===== config.mk =====
export PLATFORM = ihp-sg13g2
export DESIGN_NAME = core_spi_slave
export DESIGN_NICKNAME = d
export VERILOG_FILES = /design/src/rtl/core_spi_slave.sv
export SDC_FILE = /design/constraint.sdc
export NUM_CORES = 1
export LEC_CHECK = 0
export ABC_AREA = 1
export BUFFER_PORTS_ARGS = -buffer_cell sg13g2_buf_1
export CAP_MARGIN = 25
export CELL_PAD_IN_SITES_DETAIL_PLACEMENT = 1
export CELL_PAD_IN_SITES_GLOBAL_PLACEMENT = 2
export CORE_MARGIN = 22
export CORE_UTILIZATION = 41
export DETAILED_ROUTE_END_ITERATION = 10
export GPL_TIMING_DRIVEN = 0
export MAX_ROUTING_LAYER = Metal4
export PLACE_DENSITY_LB_ADDON = 0.2
export SETUP_SLACK_MARGIN = 0.5
export SYNTH_ARGS = -nofsm -noshare
export SYNTH_HDL_FRONTEND = slang
export SYNTH_SLANG_ARGS = --single-unit

===== constraint.sdc =====
create_clock -name clk -period 3.1 [get_ports clk]
set_clock_uncertainty 0.2 [all_clocks]
set_input_delay 0.155 -clock clk [delete_from_list [all_inputs] [get_ports clk]]
set_output_delay 0.155 -clock clk [all_outputs]
set_load 0.02 [all_outputs]

===== src/rtl/core_spi_slave.sv =====
// SPI responder: oversamples CSB/SCLK/MOSI, shifts MOSI into a frame buffer and MISO out of a
// transmit buffer latched at chip-select fall; all CPOL/CPHA modes, optional 3-wire turnaround.
module core_spi_slave #(
  parameter int W_DAT = 32,
  parameter int W_CNT = 8
) (
  input  logic             clk,
  input  logic             rst_n,
  input  logic             cpol,
  input  logic             cpha,
  input  logic [W_CNT-1:0] mosi_cnt,
  input  logic [W_DAT-1:0] dat_miso,
  output logic             f_start,
  output logic [W_DAT-1:0] dat_mosi,
  output logic [W_CNT-1:0] bit_rcv,
  output logic             f_rcv,
  output logic             miso_oe,
  input  logic             csb,
  input  logic             sclk,
  input  logic             mosi,
  output logic             miso
);

  typedef enum logic [1:0] {
    WAIT_IDLE = 2'd0,
    IDLE      = 2'd1,
    ACTIVE    = 2'd2
  } state_e;

  state_e state_q, state_d;

  logic csb_m_q, csb_s_q, csb_p_q;
  logic sclk_m_q, sclk_s_q, sclk_p_q;
  logic mosi_m_q, mosi_s_q;
  logic [1:0] warm_q, warm_d;

  logic             cpol_q, cpol_d;
  logic             cpha_q, cpha_d;
  logic [W_CNT-1:0] mcnt_q, mcnt_d;
  logic [W_DAT-1:0] txd_q, txd_d;
  logic [W_DAT-1:0] rxd_q, rxd_d;
  logic [W_CNT-1:0] cnt_q, cnt_d;
  logic             skip_q, skip_d;
  logic             oe_q, oe_d;
  logic             miso_q, miso_d;
  logic             fin_q, fin_d;
  logic [W_DAT-1:0] dat_mosi_q, dat_mosi_d;
  logic [W_CNT-1:0] bit_rcv_q, bit_rcv_d;
  logic             f_rcv_q, f_rcv_d;
  logic             f_start_q, f_start_d;

  logic csb_fall, csb_rise, lead, trail;
  logic start_frame, end_frame, sample_en, shift_edge;

  always_ff @(posedge clk or negedge rst_n) begin
    if (!rst_n) begin
      csb_m_q  <= 1'b1;
      csb_s_q  <= 1'b1;
      csb_p_q  <= 1'b1;
      sclk_m_q <= 1'b0;
      sclk_s_q <= 1'b0;
      sclk_p_q <= 1'b0;
      mosi_m_q <= 1'b0;
      mosi_s_q <= 1'b0;
    end else begin
      csb_m_q  <= csb;
      csb_s_q  <= csb_m_q;
      csb_p_q  <= csb_s_q;
      sclk_m_q <= sclk;
      sclk_s_q <= sclk_m_q;
      sclk_p_q <= sclk_s_q;
      mosi_m_q <= mosi;
      mosi_s_q <= mosi_m_q;
    end
  end

  assign csb_fall = csb_p_q & ~csb_s_q;
  assign csb_rise = ~csb_p_q & csb_s_q;
  assign lead     = (sclk_p_q == cpol_q) & (sclk_s_q != cpol_q);
  assign trail    = (sclk_p_q != cpol_q) & (sclk_s_q == cpol_q);

  // The synchronizers reset to "deselected"; wait until they carry real pin values so a
  // frame already running at reset release is not mistaken for idle.
  assign warm_d = (warm_q == 2'd2) ? warm_q : warm_q + 2'd1;

  always_ff @(posedge clk or negedge rst_n) begin
    if (!rst_n) begin
      state_q <= WAIT_IDLE;
      warm_q  <= 2'd0;
    end else begin
      state_q <= state_d;
      warm_q  <= warm_d;
    end
  end

  always_comb begin
    state_d = state_q;
    case (state_q)
      WAIT_IDLE: if (warm_q == 2'd2 && csb_s_q) state_d = IDLE;
      IDLE:      if (csb_fall) state_d = ACTIVE;
      ACTIVE:    if (csb_rise) state_d = IDLE;
      default:   state_d = WAIT_IDLE;
    endcase
  end

  always_comb begin
    start_frame = 1'b0;
    end_frame   = 1'b0;
    sample_en   = 1'b0;
    shift_edge  = 1'b0;
    case (state_q)
      IDLE:   start_frame = csb_fall;
      ACTIVE: begin
        end_frame  = csb_rise;
        sample_en  = ~csb_rise & (cpha_q ? trail : lead);
        shift_edge = ~csb_rise & (cpha_q ? lead : trail);
      end
      default: ;
    endcase
  end

  always_comb begin
    cpol_d     = cpol_q;
    cpha_d     = cpha_q;
    mcnt_d     = mcnt_q;
    txd_d      = txd_q;
    rxd_d      = rxd_q;
    cnt_d      = cnt_q;
    skip_d     = skip_q;
    oe_d       = oe_q;
    dat_mosi_d = dat_mosi_q;
    bit_rcv_d  = bit_rcv_q;
    f_start_d  = start_frame;
    fin_d      = end_frame;
    f_rcv_d    = fin_q;
    miso_d     = (state_q == ACTIVE) ? txd_q[W_DAT-1] : 1'b0;

    if (start_frame) begin
      cpol_d = cpol;
      cpha_d = cpha;
      mcnt_d = mosi_cnt;
      txd_d  = dat_miso;
      rxd_d  = '0;
      cnt_d  = '0;
      skip_d = cpha;
      oe_d   = &mosi_cnt;
    end else begin
      if (sample_en) begin
        rxd_d = {rxd_q[W_DAT-2:0], mosi_s_q};
        if (!(&cnt_q)) cnt_d = cnt_q + {{(W_CNT-1){1'b0}}, 1'b1};
      end
      // With CPHA=1 the first leading edge only marks the frame; MSB is already on the pin.
      if (shift_edge) begin
        skip_d = 1'b0;
        if (!skip_q) txd_d = txd_q << 1;
        if (cnt_q >= mcnt_q) oe_d = 1'b1;
      end
      if (end_frame) oe_d = 1'b0;
    end

    // Publishing one cycle after the state change lets a back-to-back frame clear rxd safely.
    if (fin_q) begin
      dat_mosi_d = rxd_q;
      bit_rcv_d  = cnt_q;
    end
  end

  always_ff @(posedge clk or negedge rst_n) begin
    if (!rst_n) begin
      cpol_q     <= 1'b0;
      cpha_q     <= 1'b0;
      mcnt_q     <= '0;
      txd_q      <= '0;
      rxd_q      <= '0;
      cnt_q      <= '0;
      skip_q     <= 1'b0;
      oe_q       <= 1'b0;
      miso_q     <= 1'b0;
      fin_q      <= 1'b0;
      dat_mosi_q <= '0;
      bit_rcv_q  <= '0;
      f_rcv_q    <= 1'b0;
      f_start_q  <= 1'b0;
    end else begin
      cpol_q     <= cpol_d;
      cpha_q     <= cpha_d;
      mcnt_q     <= mcnt_d;
      txd_q      <= txd_d;
      rxd_q      <= rxd_d;
      cnt_q      <= cnt_d;
      skip_q     <= skip_d;
      oe_q       <= oe_d;
      miso_q     <= miso_d;
      fin_q      <= fin_d;
      dat_mosi_q <= dat_mosi_d;
      bit_rcv_q  <= bit_rcv_d;
      f_rcv_q    <= f_rcv_d;
      f_start_q  <= f_start_d;
    end
  end

  assign f_start  = f_start_q;
  assign dat_mosi = dat_mosi_q;
  assign bit_rcv  = bit_rcv_q;
  assign f_rcv    = f_rcv_q;
  assign miso_oe  = oe_q;
  assign miso     = miso_q;

endmodule


==> results.py, run 1 <==
metrics = {
    "sta": {
        "finalSetupViolCount": 0,
        "slew_violations": 0,
        "hold_viol": 1,
        "post-route-min-period_ns": 1.92,
        "fin_crit_sh_pct": 61.9,
        "slew_headroom_pct": 89.3,
        "drv_fanout": 1,
        "hold_ws_ns": -0.000530,
        "worstMarginPinSlew_ns": 0.268,
        "rsz0062_at_grt": "no",
        "fmax_mhz": 521,
    },
    "setup_path": {
        "crit_family": "buffers and inverters",
        "crit_slowest_cell": "buf_1",
        "critical_path_arrival_ns": 1.94,
        "path_buf_inv": 7,
        "cp-end-kind": "register",
        "path_cells": "nand3_1 -> nor2_1 -> buf_2 -> inv_1 -> buf_8 -> buf_1 -> nand2_2 -> buf_8 -> buf_16 -> buf_1 -> nand2_2 -> o21ai_1",
        "worstPathMaxFanout": 8,
        "crit_required_ns": 3.12,
        "worstSetupPathType": "register to register",
        "critPathMaxStageDelay_ns": 0.23,
        "startpoint_type": "register",
    },
    "floorplan": {
        "start_util_pct": 41.9,
        "dieArea_sq_mm": 0.0440,
        "die_w_um": 210,
        "nWellTaps": 0,
        "coreArea_sq_mm": 0.0269,
        "dieHeight_um": 210,
        "ioPinCount": 91,
        "rows": 43,
    },
    "place": {
        "io_buffers": 90,
        "place_congestion": 0.657,
        "dp_hpwl_mm": 17.6,
        "placed_area_sq_mm": 0.0123,
    },
    "routing": {
        "drtIter0Drc": 183,
        "finalWirelength_mm": 23.6,
        "dr_total_vias": 5053,
        "via_per_inst": 5.61,
        "first_pass_iters": 4,
        "post_drt_wl_per_cell_um": 26.2,
        "ant_nets": 0,
        "drc": 0,
    },
    "global_route": {
        "first_global_vias": 5665,
        "grt_start_max_net_pins": 17,
        "grt_usage_pct": 10.2,
        "grt_pass1_wl_mm": 38.0,
        "overflow": 0,
        "antenna_found_initial": 0,
    },
    "power": {
        "leakagePower_nw": 798,
        "vdd_ir_drop_max_mv": 5.71,
        "p_total_w": 0.00682,
        "cellPowerDensity_mw_per_mm2": 465,
    },
    "yosys": {
        "syn_inst": 645,
        "syn_avg_cell_area_sq_um": 17.5,
        "ys.flop_type": "dfrbpq_1",
        "synthMuxAreaShare_pct": 0.821,
        "synthXorXnorAreaFrac_pct": 0.644,
        "ys_seq_area_share_pct": 60.9,
        "synth.distinct_cells": 29,
        "synth_compound_area_share_pct": 12.8,
        "synth_area_sq_mm": 0.0113,
        "ys_warn_count": 1,
        "ys_ff_latch": 140,
        "yosys.area_share.simple_pct": 16.1,
        "synth_comb_area_leader": "simple AND/OR/NAND/NOR gates",
        "syn-num-nets": 692,
    },
    "finish": {
        "fin_nets": 937,
        "seqCellArea_sq_mm": 0.00686,
        "fin_area_sq_mm": 0.0147,
        "drive_gt1_share_pct": 13.0,
        "nFillCells": 1710,
        "multi_input_area_sq_mm": 0.00343,
        "syn_to_final_growth_pct": 30.2,
        "insertedDiodeCount": 0,
    },
    "clock_network": {
        "h-tree-depth": 5,
        "cts_tree": "built",
        "clock_sinks": 140,
        "clk_latency_ns": 0.37,
        "cts_buffers": 49,
        "clk_path_buf_depth": 3,
        "postCtsSetupRepairBufs": 0,
        "clk_pin_slew_worst_paths_ns": 0.03,
        "root_buffer": "buf_8",
    },
    "outcome": {
        "outcome": "finished with violations",
        "violations": "hold timing, fanout limit",
    },
    "run": {
        "cap_violations": 0,
    },
    "worst_hold_path": {
        "hold_class": "register to register",
    },
}
-- cell usage after synthesis, types with 4 or more instances --
master,number,share of area (%)
a21oi_1,47,3.8
buf_1,14,0.90
buf_2,14,1.1
buf_8,6,1.3
dfrbpq_1,140,61
inv_1,81,3.9
mux2_1,4,0.64
nand2_1,66,4.3
nand2_2,35,3.4
nand3_1,36,2.9
nor2_1,56,3.6
nor3_1,7,0.56
o21ai_1,107,8.6
-- routing by layer --
layer / track usage, % / up-vias / routed length, um
Metal1: - / 2707 / -
Metal2: 18.8 / 2311 / 13100
Metal3: 11.3 / 35 / 10200
Metal4: 0.281 / 0 / 289
Metal5: - / - / 0
-- cell families (layout without fill, tap and decap cells) --
group                  after synthesis  after routing
AO/OA/AOI/OAI                      158            158
XOR/XNOR                             5              5
buffers and inverters              122            377
flip-flops                         140            140
multiplexers                         5              5
AND/OR/NAND/NOR                    215            215
-- layout make-up --
type                       instances  share of cell area [%]
multi-input combinational        383                    23.4
clock buffer                      49                    10.3
clock inverter                    12                   0.445
buffer                            38                    3.55
inverter                          84                    3.15
timing repair buffer             194                    12.5
sequential                       140                    46.7
-- where the power goes --
group          switching [W]  total (W)  internal [W]
Sequential          0.000155    0.00337       0.00322
Clock               0.000651    0.00219       0.00154
Combinational       0.000759    0.00126      0.000498
Total                0.00156    0.00682       0.00526
-- stage by stage --
stage	setup slack [ns]	TNS, ns	std cells	utilization (%)
after global routing	0.987	0	900	54.5
after global placement	-0.856	-111.92	735	44.3
after floorplan	1.80	0	645	-
after CTS	1.15	0	900	54.5
final	1.18	0	900	54.5
after detailed placement	1.17	0	792	45.8
-- cells in the final DEF, fill, tap and decap left out, types with 4 or more instances in the layout --
cell	netlist	routed
buf_1	14	161
dfrbpq_1	140	140
o21ai_1	107	107
inv_1	81	93
nand2_1	66	66
nor2_1	56	56
a21oi_1	47	47
dlygate4sd3_1	0	47
buf_8	6	39
nand3_1	36	36
nand2_2	35	35
buf_16	3	19
buf_2	14	14
nor3_1	7	7
mux2_1	4	4
-- flip-flops by register name, indices dropped and copies added, names as in the netlist, 2 cells and up --
register,count
state_q,2
dat_mosi,32
rxd_q,32
bit_rcv,8
cnt_q,8
txd_q,32
mcnt_q,8
warm_q,2
-- worst paths after layout --
check	from	to	slack [ns]	depth (start not counted)
min in group asynchronous	rst_n	skip_q$_DFFE_PN0P_	0.12	3
hold / removal	mosi_m_q$_DFF_PN0_	mosi_s_q$_DFF_PN0_	-0.0005	0
setup reg to reg	state_q[0]$_DFFE_PN0P_	txd_q[29]$_DFFE_PN0P_	1.18	12
max in group asynchronous	rst_n	dat_mosi[28]$_DFFE_PN0P_	1.95	5
hold reg to reg	mosi_m_q$_DFF_PN0_	mosi_s_q$_DFF_PN0_	-0.0005	0
setup / recovery	state_q[0]$_DFFE_PN0P_	txd_q[29]$_DFFE_PN0P_	1.18	12
-- repair_timing --
action                    4_1_cts  5_1_grt
resized for setup               0        0
hold buffers                   47        0
hold endpoints to repair       49        0
No activity file was read; power rests on OpenSTA's default activity.
==> inputs of run 2 (changes only) <==
--- a/config.mk
+++ b/config.mk
@@ -11,7 +11,7 @@
 export CELL_PAD_IN_SITES_DETAIL_PLACEMENT = 1
 export CELL_PAD_IN_SITES_GLOBAL_PLACEMENT = 2
 export CORE_MARGIN = 22
-export CORE_UTILIZATION = 41
+export CORE_UTILIZATION = 38
 export DETAILED_ROUTE_END_ITERATION = 10
 export GPL_TIMING_DRIVEN = 0
 export MAX_ROUTING_LAYER = Metal4
==> constraint.sdc (replaced) <==
create_clock -name clk -period 1.9 [get_ports clk]
set_clock_uncertainty 0.2 [all_clocks]
set_input_delay 0.095 -clock clk [delete_from_list [all_inputs] [get_ports clk]]
set_output_delay 0.095 -clock clk [all_outputs]
set_load 0.02 [all_outputs]
==> results.py, run 2 (synthesis gave the netlist of run 1 again) <==
metrics = {
    "sta": {
        "rsz0062_at_grt": "yes",
        "fmax_mhz": 589,
        "hold_ws_ns": -0.0174,
        "slew_headroom_pct": 90.3,
        "slew_violations": 0,
        "post-route-min-period_ns": 1.70,
        "drv_fanout": 1,
        "tns_ns": 0,
        "worstMarginPinSlew_ns": 0.242,
        "worst_slack_ns": 0.202,
        "hold_viol": 1,
        "fin_crit_sh_pct": 89.4,
        "finalSetupViolCount": 0,
    },
    "floorplan": {
        "nWellTaps": 0,
        "dieHeight_um": 216,
        "rows": 45,
        "ioPinCount": 91,
        "die_w_um": 216,
        "coreArea_sq_mm": 0.0292,
        "dieArea_sq_mm": 0.0467,
        "start_util_pct": 38.6,
    },
    "worst_hold_path": {
        "hold_class": "primary input to async pin",
    },
    "global_route": {
        "metal3_usage_pct": 11.3,
        "grt_pass1_wl_mm": 39.9,
        "grt_util_metal2_pct": 18.4,
        "first_global_vias": 5852,
        "overflow": 0,
        "grt.busiest_layer": "Metal2",
        "grt_usage_pct": 10.1,
        "antenna_found_initial": 0,
        "grtUsagemetal4_pct": 0.169,
        "grt_start_max_net_pins": 17,
    },
    "routing": {
        "metal2_length_mm": 14.3,
        "dr_total_vias": 5270,
        "wl_metal4_um": 314,
        "drc": 0,
        "wl_metal3_mm": 10.8,
        "first_pass_iters": 4,
        "drtIter0Drc": 202,
        "ant_nets": 0,
        "via_per_inst": 5.51,
        "post_drt_wl_per_cell_um": 26.6,
        "finalWirelength_mm": 25.4,
    },
    "outcome": {
        "violations": "hold timing, fanout limit",
        "outcome": "finished with violations",
    },
    "clock_network": {
        "clk_latency_ns": 0.37,
        "root_buffer": "buf_8",
        "clock_sinks": 140,
        "cts_tree": "built",
        "cts_buffers": 49,
        "h-tree-depth": 5,
        "clk_path_buf_depth": 3,
        "clk_pin_slew_worst_paths_ns": 0.02,
    },
    "place": {
        "io_buffers": 90,
        "place_congestion": 0.652,
        "place_ws_ns": -0.0387,
        "dp_hpwl_mm": 17.7,
        "placed_area_sq_mm": 0.0123,
    },
    "setup_path": {
        "worstSetupPathType": "register to register",
        "crit_required_ns": 1.94,
        "cp-end-kind": "register",
        "critical_path_arrival_ns": 1.74,
        "startpoint_type": "register",
        "worstPathMaxFanout": 4,
    },
    "finish": {
        "drive_gt1_share_pct": 19.2,
        "syn_to_final_growth_pct": 44.6,
        "nFillCells": 1841,
        "fin_nets": 993,
        "multi_input_area_sq_mm": 0.00349,
        "seqCellArea_sq_mm": 0.00687,
        "insertedDiodeCount": 0,
        "layout_commonest_cell": "buf_1",
        "fin_util_pct": 55.7,
        "fin_area_sq_mm": 0.0163,
        "final_cell_mix": "buf_1, dfrbpq_1, o21ai_1",
    },
    "power": {
        "cellPowerDensity_mw_per_mm2": 718,
        "leakagePower_nw": 877,
        "p_total_w": 0.0117,
        "vdd_ir_drop_max_mv": 6.71,
    },
    "run": {
        "cap_violations": 0,
    },
}
## run 2: final timing paths
path                                   startpoint                endpoint  slack [ns]  depth (start not counted)
min in group clk               sclk_m_q$_DFF_PN0_      sclk_s_q$_DFF_PN0_           0                          0
hold / removal                              rst_n    txd_q[8]$_DFFE_PN0P_       -0.02                          2
setup reg to reg           state_q[0]$_DFFE_PN0P_  state_q[0]$_DFFE_PN0P_        0.20                         16
setup / recovery           state_q[0]$_DFFE_PN0P_  state_q[0]$_DFFE_PN0P_        0.20                         16
hold reg to reg                sclk_m_q$_DFF_PN0_      sclk_s_q$_DFF_PN0_           0                          0
max in group asynchronous                   rst_n   txd_q[29]$_DFFE_PN0P_        0.65                          5
## run 2: layout make-up
class                   count  share of cell area, %
clock inverters            12                  0.401
plain buffers              38                   4.85
repair buffers            250                   19.0
flip-flops and latches    140                   42.2
clock buffers              49                   9.23
inverters                  84                   2.95
multi-input cells         383                   21.4
## run 2: stage by stage
| stage | hold slack, ns | cells |
|---|---|---|
| floorplan | -0.0728 | 645 |
| CTS | 0.00835 | 938 |
| global placement | -0.0129 | 735 |
| global route | 0.0168 | 956 |
| finish | -0.0174 | 956 |
| detailed placement | -0.0144 | 791 |
## run 2: critical path, stage by stage, from the launching register on
cell      delay (ns)
dfrbpq_2        0.20
nand3_1         0.13
buf_1           0.10
buf_1           0.06
buf_1           0.06
buf_1           0.06
buf_1           0.07
buf_1           0.06
buf_1           0.07
buf_1           0.07
buf_2           0.07
buf_1           0.07
buf_1           0.07
buf_1           0.07
nand3_1         0.05
nand2b_1        0.07
xnor2_1         0.10
## run 2: where the power goes
part | internal [W] | switching, W
Clock | 0.00251 | 0.00106
Combinational | 0.00125 | 0.00136
Sequential | 0.00526 | 0.000259
Total | 0.00902 | 0.00268
## run 2: timing repair
action | CTS | global route
pin swaps | 12 | 13
endpoints found under the hold margin | 50 | 0
setup buffers | 35 | 18
hold buffers | 51 | 0
gates resized for setup | 71 | 81
endpoints found under the setup margin | 86 | 95
## run 2: routing by layer
| metal | share of wire, % | vias to the layer above |
|---|---|---|
| Metal1 | - | 2823 |
| Metal5 | 0 | - |
| Metal3 | 42 | 38 |
| Metal2 | 56 | 2409 |
| Metal4 | 1.2 | 0 |
==> inputs of run 3 (changes only) <==
--- a/config.mk
+++ b/config.mk
@@ -15,7 +15,7 @@
 export DETAILED_ROUTE_END_ITERATION = 10
 export GPL_TIMING_DRIVEN = 0
 export MAX_ROUTING_LAYER = Metal4
-export PLACE_DENSITY_LB_ADDON = 0.2
+export PLACE_DENSITY = 0.88
 export SETUP_SLACK_MARGIN = 0.5
 export SYNTH_ARGS = -nofsm -noshare
 export SYNTH_HDL_FRONTEND = slang
==> results.py, run 3 (synthesis gave the netlist of run 1 again) <==
metrics = {
    "setup_path": {
        "worstSetupPathType": "register to register",
        "rr_worst_depth": 15,
        "r2r_slack_ns": 0.25,
        "r2r_end": "state_q[0]$_DFFE_PN0P_",
        "worstPathMaxFanout": 4,
        "crit_required_ns": 1.95,
        "startpoint_type": "register",
        "reg2reg_from": "state_q[0]$_DFFE_PN0P_",
        "cp-end-kind": "register",
        "critical_path_arrival_ns": 1.70,
    },
    "sta": {
        "hold_ws_ns": 0.00590,
        "fin_crit_sh_pct": 86.8,
        "worst_slack_ns": 0.250,
        "slew_headroom_pct": 89.3,
        "hold_viol": 0,
        "finalSetupViolCount": 0,
        "slew_violations": 0,
        "post-route-min-period_ns": 1.65,
        "worstMarginPinSlew_ns": 0.269,
        "drv_fanout": 1,
        "rsz0062_at_grt": "yes",
        "fmax_mhz": 606,
    },
    "floorplan": {
        "dieArea_sq_mm": 0.0467,
        "ioPinCount": 91,
        "dieHeight_um": 216,
        "start_util_pct": 38.6,
        "nWellTaps": 0,
        "coreArea_sq_mm": 0.0292,
        "die_w_um": 216,
        "rows": 45,
    },
    "outcome": {
        "outcome": "finished with violations",
        "violations": "fanout limit",
    },
    "place": {
        "dp_hpwl_mm": 18.2,
        "io_buffers": 90,
        "place_congestion": 0.675,
        "place_ws_ns": -0.0300,
    },
    "routing": {
        "drc": 0,
        "via_per_inst": 5.71,
        "wl_metal3_mm": 10.8,
        "dr_total_vias": 5434,
        "ant_nets": 0,
        "wl_metal4_um": 337,
        "first_pass_iters": 4,
        "drtIter0Drc": 256,
        "finalWirelength_mm": 27.3,
        "metal2_length_mm": 16.2,
        "post_drt_wl_per_cell_um": 28.7,
    },
    "finish": {
        "fin_nets": 988,
        "fin_util_pct": 55.2,
        "layout_commonest_cell": "buf_1",
        "final_cell_mix": "buf_1, dfrbpq_1, o21ai_1",
        "insertedDiodeCount": 0,
        "drive_gt1_share_pct": 18.7,
        "syn_to_final_growth_pct": 43.2,
    },
    "power": {
        "leakagePower_nw": 876,
        "cellPowerDensity_mw_per_mm2": 732,
        "vdd_ir_drop_max_mv": 8.85,
    },
    "global_route": {
        "overflow": 0,
        "grt_usage_pct": 10.7,
        "grt_pass1_wl_mm": 42.0,
        "antenna_found_initial": 0,
        "grt_start_max_net_pins": 17,
        "first_global_vias": 5884,
    },
    "clock_network": {
        "clk_pin_slew_worst_paths_ns": 0.03,
        "clk_path_buf_depth": 3,
        "cts_buffers": 49,
        "clock_sinks": 140,
        "cts_tree": "built",
        "root_buffer": "buf_8",
        "clk_latency_ns": 0.37,
        "h-tree-depth": 5,
    },
    "worst_hold_path": {
        "hold_class": "register to register",
        "hold_depth": 0,
        "hp-start": "sclk_m_q$_DFF_PN0_",
        "min_to": "sclk_s_q$_DFF_PN0_",
    },
    "run": {
        "cap_violations": 0,
    },
}
==> run 3: stage by stage <==
step	power, W	setup TNS, ns	cell area (sq um)	std cells
floorplan	0.00685	0	11300	645
global placement	0.00745	-259.93	11900	735
detailed placement	0.00760	-0.247	12400	795
CTS	0.0117	0	15800	935
global route	0.0123	0	16100	951
finish	0.0118	0	16100	951
==> run 3: critical path: stages (launching register included) <==
cell      delay (ns)
dfrbpq_2        0.19
nand3_1         0.14
buf_1           0.10
buf_1           0.07
buf_1           0.07
buf_1           0.06
buf_1           0.06
buf_1           0.06
buf_1           0.07
buf_1           0.07
buf_2           0.08
buf_2           0.08
buf_1           0.06
nand3_1         0.04
nand2b_1        0.07
xnor2_1         0.09
==> run 3: worst max path at each step <==
stage                                 startpoint                       end  slack [ns]  cells past startpoint
after floorplan               cpol_q$_DFFE_PN0P_     txd_q[10]$_DFFE_PN0P_        0.60                      9
after global placement                     rst_n  dat_mosi[28]$_DFFE_PN0P_       -1.89                      1
after detailed placement  state_q[0]$_DFFE_PN0P_     txd_q[17]$_DFFE_PN0P_       -0.03                     12
after CTS                      csb_p_q$_DFF_PN1_    state_q[0]$_DFFE_PN0P_        0.41                     16
after global routing      state_q[0]$_DFFE_PN0P_    state_q[0]$_DFFE_PN0P_        0.17                     15
final                     state_q[0]$_DFFE_PN0P_    state_q[0]$_DFFE_PN0P_        0.25                     15
==> run 3: metal layers <==
layer   global-route usage, %  share of wire [%]  vias to the layer above
Metal5                      -                  0                        -
Metal4                  0.122                1.2                        0
Metal3                   11.0                 40                       54
Metal2                   21.0                 59                     2568
Metal1                      -                  -                     2812
==> run 3: where the power goes <==
| part | internal (W) | switching (W) |
|---|---|---|
| registers | 0.00526 | 0.000271 |
| logic | 0.00125 | 0.00143 |
| clock network | 0.00251 | 0.00108 |
| total | 0.00903 | 0.00278 |
==> run 3: timing repair <==
item,in CTS,in global routing
resized for setup,106,30
pin swaps,13,13
endpoints found under the setup margin,86,82
hold endpoints to repair,47,0
hold buffers,47,0
setup buffers,32,16
==> run 3: area by class of cell <==
cell class	count	area (sq um)
inverter	84	472
timing repair buffer	245	3030
sequential	140	6870
fill	1846	13100
clock inverter	12	65.3
buffer	38	720
multi-input combinational	383	3480
clock buffer	49	1500
